<file path="src/rtl/timestep_sequencer.sv">
// Timestep sequencer: debounces the Peel button into single steps of the 2-bit
// controller timestep T, tracks completed instructions and flags wrap overruns.
// Optional auto-run stepping is compiled in with `define AUTO_RUN_EN.
module timestep_sequencer #(
    parameter int DEBOUNCE_CYCLES = 500000,
    parameter int RUN_DIV         = 25000000
) (
    input  logic       clk,
    input  logic       rst_n,
    input  logic       peel,
    input  logic       clr,
    input  logic       run,
    output logic [1:0] T,
    output logic       step_pulse,
    output logic       inst_done,
    output logic [7:0] inst_count,
    output logic       busy,
    output logic       overrun
);

    localparam int              CNT_W    = 20;
    localparam logic [CNT_W-1:0] CNT_LAST = CNT_W'(DEBOUNCE_CYCLES - 1);

    typedef enum logic [1:0] {
        RELEASED,
        PRESS_CHK,
        PRESSED,
        RELEASE_CHK
    } db_state_t;

    logic             peel_meta;
    logic             peel_s;
    db_state_t        db_state;
    logic [CNT_W-1:0] db_cnt;
    logic             btn_step;
    logic             run_tick;
    logic             step;

    // NOTE: sequential state uses non-blocking assignments so every flop samples
    // the pre-edge value of its neighbours; blocking here would collapse the chain.
    always_ff @(posedge clk or negedge rst_n) begin
        if (!rst_n) begin
            peel_meta <= 1'b0;
            peel_s    <= 1'b0;
        end else begin
            peel_meta <= peel;
            peel_s    <= peel_meta;
        end
    end

    always_ff @(posedge clk or negedge rst_n) begin
        if (!rst_n) begin
            db_state <= RELEASED;
            db_cnt   <= '0;
        end else begin
            case (db_state)
                RELEASED: begin
                    if (peel_s) begin
                        db_state <= PRESS_CHK;
                        db_cnt   <= '0;
                    end
                end
                PRESS_CHK: begin
                    if (!peel_s)                db_state <= RELEASED;
                    else if (db_cnt == CNT_LAST) db_state <= PRESSED;
                    else                        db_cnt   <= db_cnt + CNT_W'(1);
                end
                PRESSED: begin
                    if (!peel_s) begin
                        db_state <= RELEASE_CHK;
                        db_cnt   <= '0;
                    end
                end
                RELEASE_CHK: begin
                    if (peel_s)                 db_state <= PRESSED;
                    else if (db_cnt == CNT_LAST) db_state <= RELEASED;
                    else                        db_cnt   <= db_cnt + CNT_W'(1);
                end
                default: db_state <= RELEASED;
            endcase
        end
    end

    // NOTE: btn_step is decoded from the FSM's current state rather than registered,
    // so it fires in the same cycle the count completes; step_pulse adds the one
    // register stage in front of the T update.
    assign btn_step = (db_state == PRESS_CHK) && peel_s && (db_cnt == CNT_LAST);

`ifdef AUTO_RUN_EN
    localparam int               RUN_W    = $clog2(RUN_DIV);
    localparam logic [RUN_W-1:0] RUN_LAST = RUN_W'(RUN_DIV - 1);

    logic             run_meta;
    logic             run_s;
    logic [RUN_W-1:0] run_cnt;

    always_ff @(posedge clk or negedge rst_n) begin
        if (!rst_n) begin
            run_meta <= 1'b0;
            run_s    <= 1'b0;
            run_cnt  <= '0;
        end else begin
            run_meta <= run;
            run_s    <= run_meta;
            if (!run_s || run_cnt == RUN_LAST) run_cnt <= '0;
            else                               run_cnt <= run_cnt + RUN_W'(1);
        end
    end

    assign run_tick = run_s && (run_cnt == RUN_LAST);
`else
    logic unused_run;
    assign unused_run = run;
    assign run_tick   = 1'b0;
`endif

    // A press landing on an auto-run tick merges into a single step.
    assign step = btn_step | run_tick;

    always_ff @(posedge clk or negedge rst_n) begin
        if (!rst_n) begin
            step_pulse <= 1'b0;
            inst_done  <= 1'b0;
            T          <= 2'd0;
            inst_count <= 8'd0;
            overrun    <= 1'b0;
        end else begin
            step_pulse <= step;
            inst_done  <= 1'b0;
            if (step_pulse) begin
                if (clr) begin
                    T          <= 2'd0;
                    inst_done  <= 1'b1;
                    inst_count <= inst_count + 8'd1;
                end else if (T == 2'd3) begin
                    T       <= 2'd0;
                    overrun <= 1'b1;
                end else begin
                    T <= T + 2'd1;
                end
            end
        end
    end

    assign busy = (T != 2'd0);

endmodule

</file>
<file path="config.mk">
export PLATFORM = asap7
export DESIGN_NAME = timestep_sequencer
export DESIGN_NICKNAME = d
export VERILOG_FILES = /design/src/rtl/timestep_sequencer.sv
export SDC_FILE = /design/constraint.sdc
export NUM_CORES = 1
export LEC_CHECK = 0
export BUFFER_PORTS_ARGS = -buffer_cell BUFx4_ASAP7_75t_R
export CAP_MARGIN = 20
export CORE_MARGIN = 0.5
export CORE_UTILIZATION = 55
export CORNER = BC
export CTS_CLUSTER_SIZE = 40
export DETAILED_ROUTE_END_ITERATION = 6
export PLACE_DENSITY = 0.76
export SLEW_MARGIN = 5
export SYNTH_ARGS = -nofsm -noshare
export SYNTH_HDL_FRONTEND = slang
export SYNTH_SLANG_ARGS = --single-unit
</file>
<file path="constraint.sdc">
# times in ps, capacitances in fF
create_clock -name clk -period 260 [get_ports clk]
set_input_delay 13 -clock clk [delete_from_list [all_inputs] [get_ports clk]]
set_output_delay 13 -clock clk [all_outputs]
set_load 10 [all_outputs]
</file>
Word level (Yosys, flattened, before mapping)

Index checks and enable logic that the tools add are counted.

Register bits: 37
Input bits: 5
Output and inout port bits: 14
Logic and storage cells: 49

$add $sub $neg: 3
Equality and inequality tests: 11
Mux-type cells: 17
Bitwise operators: 1
Reductions and logical operators: 8

Operators with widths:

| kind                                                                     | number |
|---|---|
| 20-bit 2-to-1 mux                                                        | 5 |
| 20-bit one-hot mux with 4 select lines                                   | 1 |
| 20-bit by 1-bit adder with 20-bit output (second input constant)         | 1 |
| 20-bit by 19-bit equality test with 1-bit output (second input constant) | 1 |
| 2-bit 2-to-1 mux                                                         | 8 |
| 8-bit by 1-bit adder with 8-bit output (second input constant)           | 1 |
| 2-bit != test (second input constant)                                    | 4 |
| 2-bit one-hot mux with 4 select lines                                    | 1 |
| 4-bit AND reduction                                                      | 2 |
| 2-bit equality test (second input constant)                              | 3 |
| 3-bit != test (second input constant)                                    | 2 |
| 3-bit AND reduction                                                      | 1 |
| 2-bit by 1-bit adder with 2-bit output (second input constant)           | 1 |
| 2-bit by 1-bit equality test with 1-bit output (second input constant)   | 1 |
| 1-bit logical AND                                                        | 2 |
| 2-bit logical NOT                                                        | 1 |
| 1-bit 2-to-1 mux                                                         | 2 |
| 2-bit AND reduction                                                      | 1 |
| 2-bit nonzero test                                                       | 1 |
| 1-bit NOT                                                                | 1 |

Longest topological paths before layout

Gate-level depths: netlist of run 1.

Depth in word-level cells: 4
Mapped depth: 7

Worst setup path before layout of run 1

OpenSTA, ideal clock, no wires.

Path type: register to register
Start point: register db_cnt[0]
End point: register db_cnt[18]
Data arrival time: 205.6 ps
Data required time: 245.4 ps
Path slack: 39.9 ps
Stages on the path, launching flop included: 6
Path buffers: 0
Period minus slack after synthesis: 220.1 ps
Cells stage by stage: DFFASRHQNx1 > OR4x1 > OR5x1 > OR4x1 > XOR2x2 > AND2x4

Cells in the longest elaborated chain, start to end: 4

Ends and longest elaborated chain:

| item                                                                                                                | line   | RTL |
|---|---|---|
| start: declaration                                                                                                  | 34     | `logic [CNT_W-1:0] db_cnt;` |
| start signal: assignment                                                                                            | 66     | `else db_cnt <= db_cnt + CNT_W'(1);` |
| start signal: assignment                                                                                            | 77     | `else db_cnt <= db_cnt + CNT_W'(1);` |
| 20-bit by 1-bit adder with 20-bit output / 20-bit by 19-bit equality test with 1-bit output (equally long branches) | n/a    |  |
| 20-bit 2-to-1 mux *                                                                                                 | 65, 76 |  |
| 20-bit 2-to-1 mux (on tied branches)                                                                                | 75, 64 |  |
| 20-bit one-hot mux with 4 select lines *                                                                            | 56     | `case (db_state)` |

Every way passes the cells marked *; elsewhere a longest branch is shown, timed or not. The select of a mux whose other input is x is not followed.
A chain may end at the register's enable or synchronous reset.

Final worst setup path of run 1

Start point: register db_state[1]
End point: register db_cnt[18]

Cells in the longest elaborated chain, start to end: 3

Ends and longest elaborated chain:

| item                                        | line | RTL |
|---|---|---|
| start: declaration                          | 33   | `db_state_t db_state;` |
| start signal: assignment                    | 53   | `db_state <= RELEASED;` |
| start signal: assignment                    | 59   | `db_state <= PRESS_CHK;` |
| start signal: assignment                    | 64   | `if (!peel_s) db_state <= RELEASED;` |
| 2-bit equality test (tied with other cells) | 56   |  |
| 2-bit != test (no source line)              | n/a  |  |
| 4-bit AND reduction (no source line)        | n/a  |  |

Parallel ways exist; a longest one is shown, timed or not.

==> results of run 1 <==
routing by layer:
| layer | vias up | part of all wire | GRT usage |
|---|---|---|---|
| M1 | 753 | - | - |
| M2 | 1087 | 0.36 | 0.197 |
| M3 | 89 | 0.54 | 0.191 |
| M4 | 11 | 0.075 | 0.0302 |
| M5 | 0 | 0.018 | 0.0252 |
| M6 | 0 | 0 | 0 |
| M7 | - | 0 | 0 |
state kept, by name (all words and copies together) (netlist names), 2 cells and up:
register,cells
db_cnt,20
db_state,2
inst_count,8
T,2
power by group through the flow:
stage          clock (mW)  sequential [mW]  combinational [mW]
6_report            0.151            0.156              0.0391
5_1_grt             0.159            0.157              0.0413
4_1_cts             0.153            0.156              0.0389
3_5_place_dp            0            0.160              0.0372
3_3_place_gp            0            0.161              0.0364
2_1_floorplan           0            0.160              0.0281
final cells by class:
cell class                      count  share of cell area
Tie cell                           37              0.0463
Tap cell                           52              0.0434
Multi-Input combinational cell    119               0.365
Timing Repair Buffer               30              0.0797
Sequential cell                    37               0.402
Inverter                           30              0.0380
Clock buffer                        8              0.0259
cell families (layout without fill, tap and decap cells):
| group | after synthesis | count (layout) | share of synthesized area |
|---|---|---|---|
| and+or+nand+nor | 85 | 85 | 0.283 |
| DFF | 37 | 37 | 0.492 |
| buffers and inverters | 34 | 68 | 0.0583 |
| AOI/OAI and AO/OA | 22 | 22 | 0.0972 |
| xor gates and xnor gates | 12 | 12 | 0.0676 |
| other | 1 | 37 | 0.00154 |
metrics by stage:
stage                     cell area [um2]   util  instances  setup slack [ps]  hold slack [ps]
after floorplan                      30.1      -        227              39.9            -3.90
after global placement               33.6  0.671        299              42.3             19.2
after detailed placement             33.6  0.671        299              42.0             19.3
after CTS                            34.9  0.698        313              39.3             6.48
after global routing                 34.9  0.698        313              33.8             5.54
final                                34.9  0.698        313              38.2             7.36
cell usage in the layout, fill, tap and decap left out, types with 6 or more instances in the layout:
| master | count |
|---|---|
| DFFASRHQNx1 | 37 |
| TIEHIx1 | 37 |
| NAND2x1 | 15 |
| BUFx3 | 7 |
| AND4x1 | 6 |
| OR3x1 | 14 |
| AND3x1 | 9 |
| XNOR2x2 | 8 |
| OAI21x1 | 9 |
| OR4x1 | 14 |
| BUFx2 | 12 |
| AND2x2 | 8 |
| BUFx4 | 17 |
| INVx1 | 29 |
| OA211x2 | 6 |
worst reg2reg max path, stage by stage, from the launching register on:
cell	delay (ps)
DFFASRHQNx1	56
XNOR2x2	38
OR5x1	45
OR4x1	32
XOR2x2	26
AND2x4	13
worst paths after layout:
path | end | cells after the start
setup / recovery | db_cnt[18]$_DFFE_PN0P_ | 5
min in group asynchronous | db_cnt[17]$_DFFE_PN0P_ | 3
hold reg to reg | peel_s$_DFF_PN0_ | 1
hold / removal | inst_done$_DFF_PN0_ | 3
max in group asynchronous | db_cnt[11]$_DFFE_PN0P_ | 3
setup reg to reg | db_cnt[18]$_DFFE_PN0P_ | 5
==> out/results.tsv, run 1 <==
stage	metric	value	unit
worst_setup_path	Setup crit end kind	register	
worst_setup_path	Max FO, Critical Path	8	
worst_setup_path	crit-path cells	XNOR2x2, OR5x1, OR4x1, XOR2x2, AND2x4	
synth	most frequent cells after synthesis	DFFASRHQNx1, INVx1, NAND2x1	
drt	Via density	6.20	
sta	final setup fails	0	
sta	clk_skew	3.43	ps
sta	Slew headroom	0.594	
clock_tree	Clk Latency, worst-skew pair	38	ps
sta	fin. max-slew vios	0	
synth	Mapped Cells	191	
sta	fin crit share	0.853	
floorplan	core box area	50.0	um2
synth	Yosys reg bits	37	
floorplan	Ports	19	
worst_setup_path	WS Path Type	reg2reg	
drt	Iteration-0 DRC Markers	11	
worst_setup_path	WP buf/inv	0	
pwr	VDD IR-drop max	2.14	mV
clock_tree	# resized after CTS	0	
synth	yosys warns	1	
floorplan	Initial Util	0.569	
pwr	Pint	0.245	mW
floorplan	full die area	67.2	um2
worst_setup_path	CP max-delay cell	DFFASRHQNx1	
drt	post-route M2 wirelength	164	um
worst_setup_path	startpoint types	register	
pwr	combinational fraction of design power	0.113	
drt	Post-route DRC	0	
worst_setup_path	CP startpoint	db_state[1]$_DFFE_PN0P_	
sta	Final Hold Fails	0	
clock_tree	Clock Sinks	37	
layout	Area Overhead vs Synth	22.6	%
clock_tree	CTS root buf	BUFx2	
drt	Detail Route Antenna Nets	0	
synth	top cells by area, synth	DFFASRHQNx1, OR4x1, NAND2x1	
pwr	total power draw	0.346	mW
synth	post-synth top area cell	DFFASRHQNx1	
clock_tree	# Post-CTS Setup Buffers	0	
global_route	pin count of the biggest net entering global routing	38	
worst_setup_path	r2r setup slk	38	ps
worst_setup_path	CP top delay family	simple AND/OR/NAND/NOR gates	
pwr	part of the power in the clock network	0.436	
job	total of max-cap violations	0	
synth	Yosys top cell area share	0.492	
layout	number of diodes	0	
placed_design	HPWL Detailed	335	um
sta	Period minus WS final	222	ps
pwr	pwr dens	9910	nW/um2
worst_setup_path	Critical Path AT	248	ps
worst_setup_path	CP max stage delay	56	ps
layout	Multi-input gate area	12.8	um2
global_route	total gr overflow	0	
clock_tree	hold_buf cts	6	
pwr	register share of total power	0.451	
clock_tree	Worst-path clk slew	25	ps
clock_tree	TritonCTS clock tree	built	
pwr	Net Sw Power	0.101	mW
floorplan	Die Y	8.20	um
global_route	vias in the first global route	1822	
synth	Mapped Avg Cell Area	0.149	um2
synth	most common cell in the synthesized netlist	DFFASRHQNx1	
drt	drt pass-1 iters	3	
clock_tree	CTS H-tree depth	2	
global_route	gr usage total	0.0908	
drt	M4 routed WL	34	um
layout	Reg area	14.0	um2
synth	sequential area share after synthesis	0.492	
floorplan	row count	26	
run_status	status	finished, final reports clean	
drt	routed len/inst	1.44	um
drt	WL M3	245	um
worst_setup_path	Worst Path Required	286	ps
sta	setup TNS	0	ps
synth	asr flop ratio synth	1.00	
drt	final wirelength	452	um
layout	Filler Cells Inserted	259	
synth	Main synth FF type	DFFASRHQNx1	
hold_path	HP Class	in2reg	
hold_path	critical hold path startpoint	clr	
clock_tree	TritonCTS Buffers	5	
layout	Final nets	265	
clock_tree	clk buf depth	2	
sta	RSZ-0062 raised after global routing	no	
pwr	Leakage	18.6	nW
placed_design	IO Port Bufs	17	
placed_design	gp weighted congestion	0.530	
global_route	global-route wire length before repair	772	um
layout	share of cells above drive strength 1	0.284	
worst_setup_path	RR Startpoint	db_state[1]$_DFFE_PN0P_	
synth	synthesized area	28.5	um2
floorplan	Die X	8.20	um
sta	worst-margin pin slew	130	ps
drt	Via Count	1940	
sta	fmax	4.51	GHz
synth	Netlist cell types	26	
pwr	switch share	0.291	
(Power assumes the default switching activity.)
==> inputs of run 2 (changes only) <==
--- a/config.mk
+++ b/config.mk
@@ -8,11 +8,12 @@
 export BUFFER_PORTS_ARGS = -buffer_cell BUFx4_ASAP7_75t_R
 export CAP_MARGIN = 20
 export CORE_MARGIN = 0.5
-export CORE_UTILIZATION = 55
+export CORE_UTILIZATION = 59
 export CORNER = BC
+export CTS_CLUSTER_DIAMETER = 8
 export CTS_CLUSTER_SIZE = 40
 export DETAILED_ROUTE_END_ITERATION = 6
-export PLACE_DENSITY = 0.76
+export PLACE_DENSITY = 0.81
 export SLEW_MARGIN = 5
 export SYNTH_ARGS = -nofsm -noshare
 export SYNTH_HDL_FRONTEND = slang
==> out/results.tsv, run 2 (synthesized netlist as in run 1, its figures left out) <==
stage	metric	value	unit	change
sta	Final Hold Fails	0		unchanged
sta	Period minus WS final	225	ps	was 222 ps
floorplan	core box area	46.3	um2	was 50.0 um2
layout	largest registers	db_cnt: 20 flops, inst_count: 8 flops		unchanged
worst_setup_path	Worst Path Required	285	ps	was 286 ps
worst_setup_path	cell repeated most along the worst path	OR4x1		
sta	fin crit share	0.865		was 0.853
worst_setup_path	RR Startpoint	db_cnt[14]$_DFFE_PN0P_		was db_state[1]$_DFFE_PN0P_
worst_setup_path	CP max-delay cell	DFFASRHQNx1		unchanged
global_route	pin count of the biggest net entering global routing	38		unchanged
job	total of max-cap violations	0		unchanged
drt	drt pass-1 iters	4		was 3
sta	Setup WS post-layout	35.1	ps	was 38.2 ps
worst_setup_path	r2r setup slk	35	ps	was 38 ps
worst_setup_path	crit-path cells	OR4x1, OR5x1, OR4x1, XOR2x2, AND2x4		was XNOR2x2, OR5x1, OR4x1, XOR2x2, AND2x4
worst_setup_path	Setup crit end kind	register		unchanged
sta	fmax	4.45	GHz	was 4.51 GHz
layout	share of cells above drive strength 1	0.278		was 0.284
drt	Via density	6.12		was 6.20
worst_setup_path	Max FO, Critical Path	6		was 8
layout	Area Overhead vs Synth	22.0	%	was 22.6%
run_status	status	finished, final reports clean		unchanged
layout	Top reg by flops	db_cnt		unchanged
drt	Iteration-0 DRC Markers	32		was 11
placed_design	worst slack, placed	40.5	ps	was 42.0 ps
pwr	total power draw	0.349	mW	was 0.346 mW
worst_setup_path	CP startpoint	db_cnt[14]$_DFFE_PN0P_		was db_state[1]$_DFFE_PN0P_
sta	setup TNS	0	ps	unchanged
global_route	global-route wire length before repair	739	um	was 772 um
clock_tree	# resized after CTS	0		unchanged
sta	RSZ-0062 raised after global routing	no		unchanged
clock_tree	TritonCTS Buffers	5		unchanged
floorplan	row count	25		was 26
drt	routed len/inst	1.39	um	was 1.44 um
worst_setup_path	WS Path Type	reg2reg		unchanged
layout	Largest register FFs	20		unchanged
floorplan	Die X	7.95	um	was 8.20 um
clock_tree	clk buf depth	2		unchanged
pwr	pwr dens	10100	nW/um2	was 9910 nW/um2
worst_setup_path	CP top delay family	simple AND/OR/NAND/NOR gates		unchanged
worst_setup_path	WP buf/inv	0		unchanged
drt	final wirelength	429	um	was 452 um
layout	commonest non-fill, non-tap cells in the layout	DFFASRHQNx1, TIEHIx1, INVx1		unchanged
pwr	Leakage	18.4	nW	was 18.6 nW
floorplan	full die area	63.2	um2	was 67.2 um2
hold_path	Min-Delay Endpoint	inst_done$_DFF_PN0_		unchanged
clock_tree	Worst-path clk slew	25	ps	about the same
placed_design	gp weighted congestion	0.539		was 0.530
clock_tree	Clk Latency, worst-skew pair	38	ps	about the same
worst_setup_path	R2R Path End	db_cnt[18]$_DFFE_PN0P_		unchanged
worst_setup_path	worst-case reg-to-reg path depth	5		unchanged
placed_design	HPWL Detailed	319	um	was 335 um
global_route	total gr overflow	0		unchanged
global_route	gr usage total	0.0965		was 0.0908
hold_path	hold depth	3		unchanged
worst_setup_path	startpoint types	register		unchanged
sta	worst-margin pin slew	118	ps	was 130 ps
sta	Slew headroom	0.632		was 0.594
hold_path	HP Class	in2reg		unchanged
placed_design	dpl cells	295		was 299
global_route	vias in the first global route	1741		was 1822
worst_setup_path	Critical Path AT	250	ps	was 248 ps
clock_tree	Clock Sinks	37		unchanged
floorplan	Ports	19		unchanged
drt	Post-route DRC	0		unchanged
placed_design	IO Port Bufs	17		unchanged
clock_tree	TritonCTS clock tree	built		unchanged
clock_tree	CTS root buf	BUFx2		unchanged
clock_tree	# Post-CTS Setup Buffers	0		unchanged
layout	number of diodes	0		unchanged
sta	final setup fails	0		unchanged
layout	Final Non-Filler Cells	309		was 313
sta	fin. max-slew vios	0		unchanged
worst_setup_path	CP max stage delay	61	ps	was 56 ps
floorplan	Die Y	7.95	um	was 8.20 um
sta	clk_skew	3.61	ps	was 3.43 ps
drt	Via Count	1891		was 1940
pwr	VDD IR-drop max	3.54	mV	was 2.14 mV
hold_path	critical hold path startpoint	clr		unchanged
layout	Final nets	263		was 265
drt	Detail Route Antenna Nets	0		unchanged
floorplan	Initial Util	0.615		was 0.569
clock_tree	CTS H-tree depth	2		unchanged
-- run 2: stage by stage --
step,utilization,hold WS (ps),instance area [um2]
global placement,0.721,19.2,33.4
floorplan,-,-3.90,30.1
detailed placement,0.721,19.4,33.4
global route,0.751,4.42,34.7
finish,0.751,6.42,34.7
CTS,0.751,5.89,34.7
-- run 2: worst max-delay path by stage --
stage / endpoint / cells after the start
after global routing: db_cnt[18]$_DFFE_PN0P_ / 5
after detailed placement: db_cnt[18]$_DFFE_PN0P_ / 5
after global placement: db_cnt[18]$_DFFE_PN0P_ / 5
after CTS: db_cnt[18]$_DFFE_PN0P_ / 5
after floorplan: db_cnt[18]$_DFFE_PN0P_ / 5
final: db_cnt[18]$_DFFE_PN0P_ / 5
-- run 2: what timing repair did --
action / in CTS / in global routing
endpoints found under the hold margin: 40 / 0
hold buffers: 6 / 0
setup endpoints to repair: 0 / 0
-- run 2: routing by layer --
| layer | track usage | wire (um) | up-vias |
|---|---|---|---|
| M3 | 0.200 | 227 | 87 |
| M4 | 0.0276 | 36 | 9 |
| M7 | 0 | 0 | - |
| M5 | 0.0275 | 7 | 0 |
| M6 | 0 | 0 | 0 |
| M1 | - | - | 749 |
| M2 | 0.216 | 158 | 1046 |
-- run 2: area by class of cell --
type	count	area (um2)
Clock buffer	8	0.948
Fill cell	271	11.5
Inverter	30	1.33
Multi-Input combinational cell	119	12.8
Sequential cell	37	14.0
Tap cell	50	1.46
Tie cell	37	1.62
Timing Repair Buffer	28	2.61
-- run 2: power by group --
part / total, mW / leakage, nW / internal [mW] / switching (mW)
Sequential: 0.157 / 3.98 / 0.147 / 0.0100
Combinational: 0.0379 / 13.6 / 0.0160 / 0.0219
Clock: 0.155 / 0.750 / 0.0862 / 0.0687
-- run 2: worst register-to-register path, stage by stage, from the launching register on --
cell and delay, ps:
DFFASRHQNx1 61, OR4x1 34, OR5x1 46, OR4x1 32
XOR2x2 26, AND2x4 13
